**config.mk**
```make
export PLATFORM = asap7
export DESIGN_NAME = pipeline_ctrl
export DESIGN_NICKNAME = d
export VERILOG_FILES = /design/src/rtl/pipeline_ctrl.sv
export SDC_FILE = /design/constraint.sdc
export NUM_CORES = 1
export LEC_CHECK = 0
export ABC_AREA = 1
export ABC_CLOCK_PERIOD_IN_PS = 930
export BUFFER_PORTS_ARGS = -buffer_cell BUFx2_ASAP7_75t_R
export CAP_MARGIN = 20
export CORE_ASPECT_RATIO = 1.2
export CORE_MARGIN = 0.5
export CORE_UTILIZATION = 60
export CORNER = TC
export DETAILED_ROUTE_END_ITERATION = 8
export PLACE_DENSITY = 0.95
export SYNTH_ARGS = -nofsm -noshare
export SYNTH_HDL_FRONTEND = slang
export SYNTH_SLANG_ARGS = --single-unit
```
**constraint.sdc**
```tcl
# times in ps, capacitances in fF
create_clock -name clock -period 930 [get_ports clock]
set_clock_uncertainty 15 [all_clocks]
set_input_delay 186 -clock clock [delete_from_list [all_inputs] [get_ports clock]]
set_output_delay 186 -clock clock [all_outputs]
set_load 0.5 [all_outputs]
```
**src/rtl/pipeline_ctrl.sv**
```systemverilog
// pipeline_ctrl: hazard/sequencing control for the five-stage pipeline, with mul/div hold FSM and stall counter.
module pipeline_ctrl #(
  parameter int MULDIV_LAT = 34
) (
  input  logic        clock,
  input  logic        reset,
  input  logic [4:0]  id_rs1_i,
  input  logic [4:0]  id_rs2_i,
  input  logic        id_rs1_ren_i,
  input  logic        id_rs2_ren_i,
  input  logic        ex_load_i,
  input  logic        ex_wen_i,
  input  logic [4:0]  ex_rd_i,
  input  logic        ex_muldiv_i,
  input  logic        ex_redirect_i,
  input  logic        wb_exception_i,
  output logic        pc_stall_o,
  output logic        if_id_stall_o,
  output logic        if_id_flush_o,
  output logic        id_ex_stall_o,
  output logic        id_ex_flush_o,
  output logic        ex_mem_flush_o,
  output logic [1:0]  pc_sel_o,
  output logic        muldiv_done_o,
  output logic [31:0] stall_cnt_o
);
  typedef enum logic [1:0] {IDLE, BUSY, DONE} state_t;
  state_t state, state_nxt;
  logic [7:0] cnt, cnt_nxt;
  logic lu, md_hold;
  assign lu = ex_load_i & ex_wen_i & (ex_rd_i != 5'd0) &
              ((id_rs1_ren_i & (id_rs1_i == ex_rd_i)) | (id_rs2_ren_i & (id_rs2_i == ex_rd_i)));
  assign md_hold = (state == BUSY) | ((state == IDLE) & ex_muldiv_i);
  assign muldiv_done_o = (state == DONE) & ~reset;
  always_comb begin
    state_nxt = state;
    cnt_nxt = cnt;
    case (state)
      IDLE: if (ex_muldiv_i) begin
        state_nxt = (MULDIV_LAT == 2) ? DONE : BUSY;
        cnt_nxt = 8'(MULDIV_LAT - 2);
      end
      BUSY: begin
        cnt_nxt = cnt - 8'd1;
        state_nxt = (cnt <= 8'd1) ? DONE : BUSY;
      end
      default: state_nxt = IDLE;
    endcase
    if (wb_exception_i) begin
      state_nxt = IDLE;
      cnt_nxt = 8'd0;
    end
  end
  // Priority: trap, mul/div hold, redirect, load-use.
  always_comb begin
    pc_stall_o = 1'b0;
    if_id_stall_o = 1'b0;
    if_id_flush_o = 1'b0;
    id_ex_stall_o = 1'b0;
    id_ex_flush_o = 1'b0;
    ex_mem_flush_o = 1'b0;
    pc_sel_o = 2'd0;
    if (reset) begin
      pc_sel_o = 2'd0;
    end else if (wb_exception_i) begin
      if_id_flush_o = 1'b1;
      id_ex_flush_o = 1'b1;
      ex_mem_flush_o = 1'b1;
      pc_sel_o = 2'd2;
    end else if (md_hold) begin
      pc_stall_o = 1'b1;
      if_id_stall_o = 1'b1;
      id_ex_stall_o = 1'b1;
      ex_mem_flush_o = 1'b1;
    end else if (ex_redirect_i) begin
      if_id_flush_o = 1'b1;
      id_ex_flush_o = 1'b1;
      pc_sel_o = 2'd1;
    end else if (lu) begin
      pc_stall_o = 1'b1;
      if_id_stall_o = 1'b1;
      id_ex_flush_o = 1'b1;
    end
  end
  always_ff @(posedge clock) begin
    if (reset) begin
      state <= IDLE;
      cnt <= 8'd0;
      stall_cnt_o <= 32'd0;
    end else begin
      state <= state_nxt;
      cnt <= cnt_nxt;
      if (pc_stall_o && stall_cnt_o != 32'hFFFF_FFFF) stall_cnt_o <= stall_cnt_o + 32'd1;
    end
  end
endmodule

```
==> results.md, run 1 <==
- The CTS tree is built.
- The cell area after synthesis is 44.5 um2.
- In this run the tool buffered the top-level ports with 64 buffer cells.
- The fraction of the yosys area taken by sequential cells is 0.275.
- The launch instance of the worst min-delay path is stall_cnt_o[12].
- The average cell area after synthesis is roughly 0.12 um2.
- The most critical setup path has its startpoint at reset.
- The total wire length is 760 um.
- In the synthesized netlist the dominant register cell turns out to be DFFHQNx1.
- The share of synthesized area in the top cell type comes to 0.275.
- For this design the static power due to leakage is 45.2 nW.
- The M3 wire length is 408 um.
- The maximum buffer depth of the clock tree is 2.
- VDD sags by at most 0.729 mV.
- The initial DRC count is 29.
- The synthesized instance count is 372.
- For the pin with the worst max-slew slack, the measured transition is 211 ps.
- The count of pins on the block boundary is 65.
- The initial utilization of the core area, before any placement, comes to 0.624.
- The area of the die is 92.5 um2.
- For this run, the total global-route usage over all layers was measured as 0.106.
- The via count of the first global-routing pass is 2993.
- The post-route DRC violation count is 0.
- Setup violations remaining at the end of the flow were counted as 0.
- Counting instances, the worst hold path has a depth of 3.
- The pre-antenna-repair detailed-routing pass consisted of 3 iterations.
- The detailed router put a total of 265 um of wire on M2.
- After clock tree synthesis, the setup repair step added 0 buffers.
- The number of placed instances, taps included is 492.
- Counting the fill cells in the layout gives 328.
- The total count of hold-check failures in the final report is 0.
- The final route contains between 3000 and 4000 vias.
- The clock drives 42 sinks.
- The post-synthesis cell type count is 25.
- The remaining max-slew budget at the tightest pin is 0.341.
- The overflow left after global routing is 0.
- After the flow finishes, the layout carries non-filler instances totaling 500.
- The post-route minimum period is roughly 660 ps.
- The total clock buffers created by CTS is 5.
- Buffers inserted to repair hold after CTS numbered 0.
- Measured in cells, the most critical reg-to-reg path has a length of 9.
- The global-route wire length before repair is 1290 um.
- Routability-driven placement finished with a final weighted congestion of 0.555.
- CTS built an H-tree with a depth of 2.
- From bottom edge to top edge, the die measures 10.4 um.
- In this run the core area contains 34 standard-cell rows.
- In the final layout, the share of cells above drive strength 1 is 0.303.
- At the end of the flow, the number of nets in the layout was ~460.
- STA classifies the critical path endpoint as an output port.
- Using the TritonRoute via totals, the vias-per-cell ratio works out to roughly 6.3.
- The top fanout value on the critical path is 32.
- The M4 routed wirelength is 67 um.
- The synthesized net count is between 300 and 400.
- The total power is about 110 uW.
- Sorting the synthesized cells by area gives the leading types as DFFHQNx1 27%, AOI21x1 11%, XOR2x2 10%.
- The number of gates resized after CTS was 0.
- Across the run, the number of max-cap violations was 0.
- The flow ran to the end, and the final reports show no timing, DRC or antenna violations.
- Dividing the final minimum period by the clock period gives 0.711.
- The min-delay analysis places its worst path in the category flip-flop to flip-flop.
- The wire-length estimate of the detail-placed layout is 584 um.
- The setup total negative slack is 0 ps.
- Clock-pin slew was measured on the worst setup and hold paths at 41 ps.
- The number of pins with negative max-slew slack in the final report is 0.
- The required time of the critical path is 729 ps.
- The largest net degree at the start of global routing is 33.
- For this run, the number of Yosys warnings is 1.
- The total power per unit cell area is 2080 nW/um2.
- The source-to-sink clock delay at the later pin of the worst-skew pair is 56 ps.
- Dividing the detail-routed wire length by the instance count gives 1.52 um.
- The critical path in this run is classified as input port to output port.
- In this run the horizontal extent of the chip is 8.87 um.
- The synthesized design contains between 40 and 50 register bits.
- The synthesis-to-layout area growth is 14.8%.
- The number of antenna repair diodes is 0.
- The startpoint of the most critical register-to-register path is stall_cnt_o[3].
- The startpoint type of the worst setup path is an input port.
- Summed over all instances, the cell type with the most area after synthesis is DFFHQNx1.
- The root buffer selected by CTS is BUFx2.
- Once detail routing completed, the nets flagged for antenna violations numbered 0.
- The fraction of registers with async set or reset after synthesis is 0.
- The area of the core is between 70 and 80 um2.
- The achievable frequency is about 1500 MHz.
- Setup repair after global routing left no endpoint under its margin.
- The data arrival time of the worst path is 460 ps.
-- logic make-up after synthesis --
logic type,Yosys count,synth area share
xor gates and xnor gates,28,0.101
buffers and inverters,71,0.0838
and+or+nand+nor,130,0.287
DFF,42,0.275
AOI/OAI and AO/OA,101,0.253
-- through the flow --
| stage | util | setup slack (ps) | hold WS (ps) | cell area (um2) |
|---|---|---|---|---|
| floorplan | - | 399 | 50.1 | 44.5 |
| global route | 0.716 | 256 | 56.9 | 51.1 |
| global placement | 0.703 | 270 | 52.3 | 50.2 |
| CTS | 0.716 | 268 | 54.1 | 51.1 |
| finish | 0.716 | 269 | 53.7 | 51.1 |
| detailed placement | 0.703 | 267 | 53.9 | 50.2 |
-- placed cells by master, fill, tap and decap left out, drive strengths merged --
cell | Yosys | layout
DFFHQN | 42 | 42
OAI21 | 37 | 37
OA211 | 3 | 3
NOR3 | 6 | 6
XOR2 | 28 | 28
NAND2 | 51 | 51
AO21 | 14 | 14
AND2 | 10 | 10
OA21 | 6 | 6
NAND3 | 5 | 5
OR4 | 1 | 1
BUF | 14 | 73
NOR2 | 42 | 42
OR2 | 1 | 1
OR3 | 1 | 1
AND4 | 6 | 6
INV | 57 | 58
AOI21 | 41 | 41
AND3 | 7 | 7
-- synth_stat cells, types with 5 or more instances --
cell type  number
BUFx2           7
NOR2x1         40
INVx1          53
AOI21x1        41
AO21x1         14
NOR3x1          5
AND2x2         10
AND3x1          7
NAND2x1        51
XOR2x2         28
OAI21x1        37
DFFHQNx1       42
OA21x2          6
BUFx3           5
AND4x1          6
-- state kept, by name (all words and copies together) (netlist names) --
register     flops
stall_cnt_o     32
state            2
cnt              8
-- final timing paths --
kind	end	slack, ps
max	pc_stall_o	269
min reg2reg	stall_cnt_o[12]	54
min	stall_cnt_o[12]	54
max reg2reg	stall_cnt_o[12]	459
-- final cells by class --
class,count,area [um2],share of cell area
multi-input combinational,259,28.6,0.559
clock inverter,1,0.0729,0.00143
sequential,42,12.2,0.240
clock buffer,7,0.875,0.0171
tap,68,1.98,0.0388
timing repair buffer,66,4.84,0.0947
inverter,57,2.55,0.0499
-- routing by layer --
metal,track usage,share of wire,vias up
M5,0.0291,0.025,0
M7,0,0,-
M2,0.227,0.35,1663
M3,0.229,0.54,169
M4,0.0266,0.088,24
M6,0,0,0
M1,-,-,1296
-- report_power, final --
part	switching, mW	internal, mW
combinational	0.00953	0.00632
sequential	0.000641	0.0537
clock	0.0186	0.0176
-- critical path: stages --
cell	delay [ps]
BUFx2	89
NOR2x1	69
INVx2	40
AO21x1	26
AOI21x1	17
BUFx2	28
(Power assumes the default switching activity.)
==> inputs of run 2 (changes only) <==
- ABC_CLOCK_PERIOD_IN_PS: 930 -> 570
- CORE_UTILIZATION: 60 -> 51
- PLACE_DENSITY: 0.95 -> 0.89
- clock period: 930 -> 570 ps (I/O delays scaled with it)
==> results.md, run 2 (synthesis results as in run 1) <==
- The run finished with clean final reports.
- The setup path with the least slack is of type input port to output port.
- The leakage power summed over all cells is 45.8 nW (+1.3%).
- The total wire length is 762 um (+0.26%).
- From synthesis to final layout, the design area changed by 16.0%.
- The total iterations of the first detailed-routing run is 4 (+1).
- In the final layout, the registers with the most flip-flops are stall_cnt_o x32, cnt x8, state x2.
- The post-layout net count is 457 (+0.44%).
- The library cell used most frequently in the layout, excluding fill and tap cells, is BUFx2.
- The global-route wire length before repair is 1300 um (+0.70%).
- The final clock period utilization by the worst path is 0.726.
- The number of nets with antenna violations after routing came to 0 (unchanged).
- The count of buffers added by post-CTS timing repair for setup is 0 (unchanged).
- The remaining max-slew budget at the tightest pin came to 0.556 (+0.216).
- The data arrival time of the worst path came to 285 ps (-175 ps).
- The floorplan die width is 9.53 um (+7.5%).
- The signal on the critical path passes through BUFx2, INVx1, NAND2x1, NAND2x1, NOR2x1, NAND2x1, NOR2x1, OAI21x1, AOI21x1, BUFx2.
- The share of post-route cells with drive strength above 1 is 0.306 (+0.00321).
- The startpoint type of the worst setup path is an input port.
- The count of buffers inserted at the top-level ports came to 64 (unchanged).
- The total power per unit cell area was 3520 nW/um2 (+69%).
- The tree is rooted in a BUFx2.
- The overall die height is 11.2 um (+7.7%).
- The cell that appears most often on the critical path is NAND2x1.
- The area of the core is 84.7 um2 (+19%).
- The maximum buffer depth of the clock tree is 2 (unchanged).
- The capturing element type of the critical path is an output port.
- The clock net sink count is 42 (unchanged).
- The total setup violations reported at the end of the flow is 0 (unchanged).
- The initial cell density of the core is 0.526 (-0.0981).
- The slew at the pin closest to its max-slew limit was 142 ps (-69.0 ps).
- The routed length per placed instance came to 1.50 um (-1.3%).
- The overflow left after global routing is 0 (unchanged).
- The number of max-cap violations is 0 (unchanged).
- The area of the die is 107 um2 (+16%).
- The initial DRC count is 24 (-17%).
- Counting flops per register, the top entry is stall_cnt_o.
- The post-route DRC violation count is 0 (unchanged).
- Setup repair after global routing left no endpoint under its margin.
- The M4 routed wirelength came to 61 um (-9.0%).
- The total routing usage reported by global routing is 0.0923 (-0.0137).
- The weighted congestion reported at the end of routability-driven placement is 0.542 (-2.3%).
- The wire length on M2 is 272 um (+2.6%).
- The final HPWL from detailed placement is 591 um (+1.3%).
- The mean number of vias per cell is 6.14 (-2.6%).
- Leaving out fill and tap cells, the most frequent cells in the layout are 69 x BUFx2, 53 x INVx1, 51 x NAND2x1.
- The top fanout value on the critical path is 4 (-88%).
- The level count of the clock H-tree is 2 (unchanged).
- The M3 wire length is 406 um (-0.49%).
- The peak ir drop on the vdd network is 1.34 mV (+83%).
- The number of flip-flops under the largest register name is 32 (unchanged).
- The post-route minimum period is 414 ps.
- The slowest stage of the critical path is the BUFx2 cell.
- The largest net degree at the start of global routing is 32 (-3.0%).
- The post-cts repair resize count is 0 (unchanged).
- The count of pins on the block boundary is 65 (unchanged).
- The post-CTS clock slew at the launch and capture registers of the worst setup and hold paths is 41 ps (about the same).
- The source-to-sink clock delay at the later pin of the worst-skew pair came to 56 ps (about the same).
- The total count of hold-check failures in the final report came to 0 (unchanged).
- The largest incremental delay on the critical path is 29 ps (-60 ps).
- The number of pins with negative max-slew slack in the final report is 0 (unchanged).
- The via count of the first global-routing pass is 3046 (+1.8%).
- The total via count after detailed routing is 3119 (-1.0%).
- The number of antenna repair diodes is 0 (unchanged).
- The required time of the critical path was 441 ps (-288 ps).
- The achievable frequency is 2420 MHz.
- The floorplan row count is 37 (+8.8%).
- The design area is 51.7 um2 (+1.0%).
- The CTS tree is built.
- The post-placement cell area is 50.5 um2 (+0.70%).
- The setup total negative slack came to 0 ps (unchanged).
- The total clock buffers created by CTS is 5 (unchanged).
- The worst min-delay path class is flip-flop to flip-flop.
- The post-cts hold buffer count is 0 (unchanged).
run 2: cell types whose count changed in the layout (fill, tap and decap cells not counted), sizes merged:
cell / delta
BUF: +3
INV: -1
run 2: path summary, 6_finish.rpt:
path	from	endpoint	slack, ps	cells past startpoint
setup / recovery	ex_rd_i[4]	pc_stall_o	156	10
hold reg to reg	stall_cnt_o[31]	stall_cnt_o[31]	51	1
hold / removal	stall_cnt_o[31]	stall_cnt_o[31]	51	1
setup reg to reg	stall_cnt_o[3]	stall_cnt_o[20]	182	9
run 2: power breakdown:
group          internal (mW)  switching [mW]
Combinational         0.0104          0.0156
Sequential            0.0877         0.00104
Clock                 0.0368          0.0300
run 2: stage by stage:
step	setup slack, ps	hold slack (ps)	power (mW)	std cells	util
finish	156	50.9	0.182	508	0.610
detailed placement	155	51.9	0.119	500	0.597
floorplan	183	50.1	0.113	372	-
CTS	154	50.7	0.182	508	0.610
global placement	159	51.3	0.119	500	0.597
global route	145	54.1	0.186	508	0.610
run 2: layout make-up:
type | count | area (um2)
clock buffer | 8 | 1.12
sequential | 42 | 12.2
inverter | 57 | 2.55
fill | 429 | 33.0
multi-input combinational | 259 | 28.6
timing repair buffer | 68 | 5.02
tap | 74 | 2.16
run 2: metal layers:
| metal | up-vias | part of all wire | track usage |
|---|---|---|---|
| M7 | - | 0 | 0 |
| M6 | 0 | 0 | 0 |
| M5 | 0 | 0.028 | 0.0255 |
| M4 | 30 | 0.080 | 0.0242 |
| M3 | 149 | 0.53 | 0.204 |
| M2 | 1640 | 0.36 | 0.191 |
| M1 | 1300 | - | - |
run 2: worst max-delay path, delay by kind of cell:
family                 cells  cell delay, ps
buffers and inverters      3              65
AO/OA/AOI/OAI              2              33
AND/OR/NAND/NOR            5              71
==> inputs of run 3 (changes only) <==
- ABC_AREA: 1 -> 0
- ABC_CLOCK_PERIOD_IN_PS: 570 -> 420
- CORE_UTILIZATION: 51 -> 55
- PLACE_DENSITY: 0.89 -> 0.93
- clock period: 570 -> 420 ps (I/O delays scaled with it)
==> results.md, run 3 <==
- The clock net sink count is 42 (unchanged).
- The count of buffers inserted at the top-level ports was 64 (unchanged).
- The overall die height was 9.77 um (-13%).
- For this run, the leading register cell type out of synthesis is DFFHQNx1.
- The commonest non-fill, non-tap cell in the layout is BUFx2.
- The number of max-cap violations is 0 (unchanged).
- The worst setup path is captured at a flip-flop.
- The XOR/XNOR share of the synthesized area came to 0.0504 (-0.0504).
- The total wire length is 650 um (-15%).
- The commonest cells after synthesis are 42 x DFFHQNx1, 42 x INVx1, 24 x AO21x1.
- The switching power as a share of total power is 0.256 (-0.00115).
- The floorplan die width is 8.31 um (-13%).
- The total routing usage reported by global routing is 0.101 (+0.00910).
- The total clock buffers created by CTS is 5 (unchanged).
- The data arrival time of the worst path is 422 ps (+137 ps).
- The total count of hold-check failures in the final report was 0 (unchanged).
- The M3 capacity usage during global routing was 0.216 (+0.0116).
- The setup path with the least slack is of type flip-flop to flip-flop.
- The total power per unit cell area is 4890 nW/um2 (+39%).
- The fraction of registers with async set or reset after synthesis is 0 (unchanged).
- The adder-cell share of the synthesized area is 0 (unchanged).
- The M2 layer usage reported by global route came to 0.215 (+0.0236).
- In the finished design, the share of the clock period the worst path needs comes to 0.937.
- The area of the die was 81.2 um2 (-24%).
- The routed length per placed instance is 1.57 um (+4.7%).
- The number of antenna repair diodes is 0 (unchanged).
- The most heavily used metal layer in global routing is M3.
- The post-cts hold buffer count is 0 (unchanged).
- The count of pins on the block boundary was 65 (unchanged).
- The fraction of the yosys area taken by sequential cells is 0.347 (+0.0723).
- The largest registers in the layout are stall_cnt_o x32, cnt x8, state x2.
- The critical path goes through OR4x2, OR5x1, NOR3x1, AO211x2, OR2x2, OA211x2.
- The post-cts repair resize count came to 0 (unchanged).
- The fraction of the core area covered by cells at the end of the flow is 0.662 (+0.0522).
- The cell area after synthesis is 35.3 um2 (-21%).
- The number of filler cells placed in the layout was 336 (-22%).
- The via count of the first global-routing pass is 2601 (-15%).
- The area of the core was 62.5 um2 (-26%).
- The count of buffers added by post-CTS timing repair for setup came to 0 (unchanged).
- The total setup violations reported at the end of the flow is 0 (unchanged).
- The remaining max-slew budget at the tightest pin is 0.715 (+0.159).
- The leakage power summed over all cells is 37.8 nW (-18%).
- The tree is rooted in a BUFx2.
- The top-area cell type share of the netlist area is 0.347 (+0.0723).
- The worst setup slack for register-to-register paths came to 26 ps (-155 ps).
- The basic-gate share of the synthesized area counting and, or, nand and nor cells came to 0.281 (-0.00596).
- The total iterations of the first detailed-routing run is 4 (unchanged).
- The overflow left after global routing was 0 (unchanged).
- The clock group share of total power is 0.276 (-0.092).
- The final HPWL from detailed placement came to 512 um (-13%).
- The min-delay analysis places its worst path in the category flip-flop to flip-flop.
- The post-synthesis cell type count is 34 (+36%).
- The synthesis-to-layout area growth is 17.4%.
- The maximum buffer depth of the clock tree is 2 (unchanged).
- The largest incremental delay on the critical path is 72 ps (+43 ps).
- The post-route minimum period is 394 ps.
- Setup repair after global routing left no endpoint under its margin.
- The post-layout net count was 373 (-18%).
- The largest net degree at the start of global routing was 30 (-6.3%).
- The warning count from the yosys run was 1 (unchanged).
- The startpoint type of the worst setup path is a flip-flop.
- The weighted congestion reported at the end of routability-driven placement is 0.541 (-0.18%).
- The number of nets with antenna violations after routing is 0 (unchanged).
- The initial cell density of the core came to 0.564 (+0.0382).
- The setup total negative slack came to 0 ps (unchanged).
- The M4 routing resource usage after global routing was 0.0390 (+0.0148).
- The net load switching power is 51.7 uW (+11%).
- The share of post-route cells with drive strength above 1 is 0.400 (+0.0935).
- The peak ir drop on the vdd network is 1.60 mV (+20%).
- Leaving out fill and tap cells, the most frequent cells in the layout are 71 x BUFx2, 42 x INVx1, 42 x DFFHQNx1.
- The floorplan row count is 32 (-14%).
- By area, the combinational part of the netlist is dominated by simple AND/OR/NAND/NOR gates.
- stall_cnt_o holds more flip-flops than any other register.
- The internal power contribution is 151 uW (+12%).
- The total via count after detailed routing was 2725 (-13%).
- The combinational fraction of design power came to 0.134 (-0.009).
- The post-route DRC violation count is 0 (unchanged).
- The number of pins with negative max-slew slack in the final report is 0 (unchanged).
- The leading area contributor after synthesis is DFFHQNx1.
- The top fanout value on the critical path is 22 (+18).
- The largest individual stage delay along the critical path comes from the cell AO211x2.
- The post-CTS clock slew at the launch and capture registers of the worst setup and hold paths came to 40 ps (about the same).
- The number of flip-flops under the largest register name is 32 (unchanged).
- The run finished with clean final reports.
- The achievable frequency is roughly 2500 MHz.
- The flip-flop and latch count after synthesis is 42 (unchanged).
- The level count of the clock H-tree is 2 (unchanged).
- The average cell area after synthesis is 0.124 um2 (+3.4%).
- The initial DRC count is 68 (+180%).
- TritonCTS built the clock tree.
- The source-to-sink clock delay at the later pin of the worst-skew pair is 55 ps (about the same).
- The share of total power in sequential cells came to 0.591 (+0.102).
- The required time of the critical path is 448 ps (+7 ps).
- By area the synthesized netlist is led by DFFHQNx1 35%, AO21x1 6.0%, INVx1 5.2%.
- The slew at the pin closest to its max-slew limit was 91.0 ps (-50.9 ps).
- The global-route wire length before repair is 1090 um (-16%).
- The synthesized instance count is 285 (-23%).
- The synthesized net count is 309 (-22%).
- The complex-gate fraction of the synthesized area came to 0.226 (-0.0272).
- The mean number of vias per cell is 6.58 (+7.2%).
-- run 3: routing by layer --
metal	routed length, um	up-vias
M4	68	18
M6	0	0
M5	12	0
M7	0	-
M1	-	1110
M3	337	174
M2	232	1423
-- run 3: through the flow --
| step | power, mW | area [um2] | hold slack [ps] | instances | setup WS [ps] |
|---|---|---|---|---|---|
| final | 0.202 | 41.4 | 42.1 | 414 | 26.3 |
| after global routing | 0.207 | 41.4 | 43.8 | 414 | 19.1 |
| after CTS | 0.203 | 41.4 | 41.9 | 414 | 29.0 |
| after detailed placement | 0.152 | 40.8 | 43.7 | 406 | 32.0 |
| after global placement | 0.152 | 40.8 | 41.9 | 406 | 36.7 |
| after floorplan | 0.145 | 35.3 | 38.9 | 285 | 57.8 |
-- run 3: power by group through the flow --
stage	sequential, mW	combinational [mW]	clock, mW
2_1_floorplan	0.125	0.0200	0
3_3_place_gp	0.125	0.0266	0
3_5_place_dp	0.125	0.0270	0
4_1_cts	0.119	0.0271	0.0560
5_1_grt	0.120	0.0282	0.0590
6_report	0.119	0.0270	0.0558
-- run 3: worst max-delay path: cells and delay by family (launching register included) --
family	cells	cell delay, ps
and+or+nand+nor	4	194
DFF	1	70
AOI/OAI and AO/OA	2	100
-- run 3: final timing paths --
kind | endpoint | cells after the start | start
max reg2reg | stall_cnt_o[9] | 6 | stall_cnt_o[1]
min reg2reg | stall_cnt_o[17] | 1 | stall_cnt_o[17]
max | stall_cnt_o[9] | 6 | stall_cnt_o[1]
min | stall_cnt_o[17] | 1 | stall_cnt_o[17]
-- run 3: cell families after synthesis --
logic type             Yosys count
flip-flops                      42
AND/OR/NAND/NOR                106
AO/OA/AOI/OAI                   71
buffers and inverters           55
XOR/XNOR                        11
-- run 3: area by class of cell --
type                            count  area [um2]  share of cell area
Clock inverter                      1      0.0729             0.00176
Tap cell                           64        1.87              0.0451
Multi-Input combinational cell    188        19.7               0.475
Inverter                           42        1.84              0.0444
Timing Repair Buffer               70        5.19               0.125
Sequential cell                    42        12.2               0.296
Clock buffer                        7       0.510              0.0123
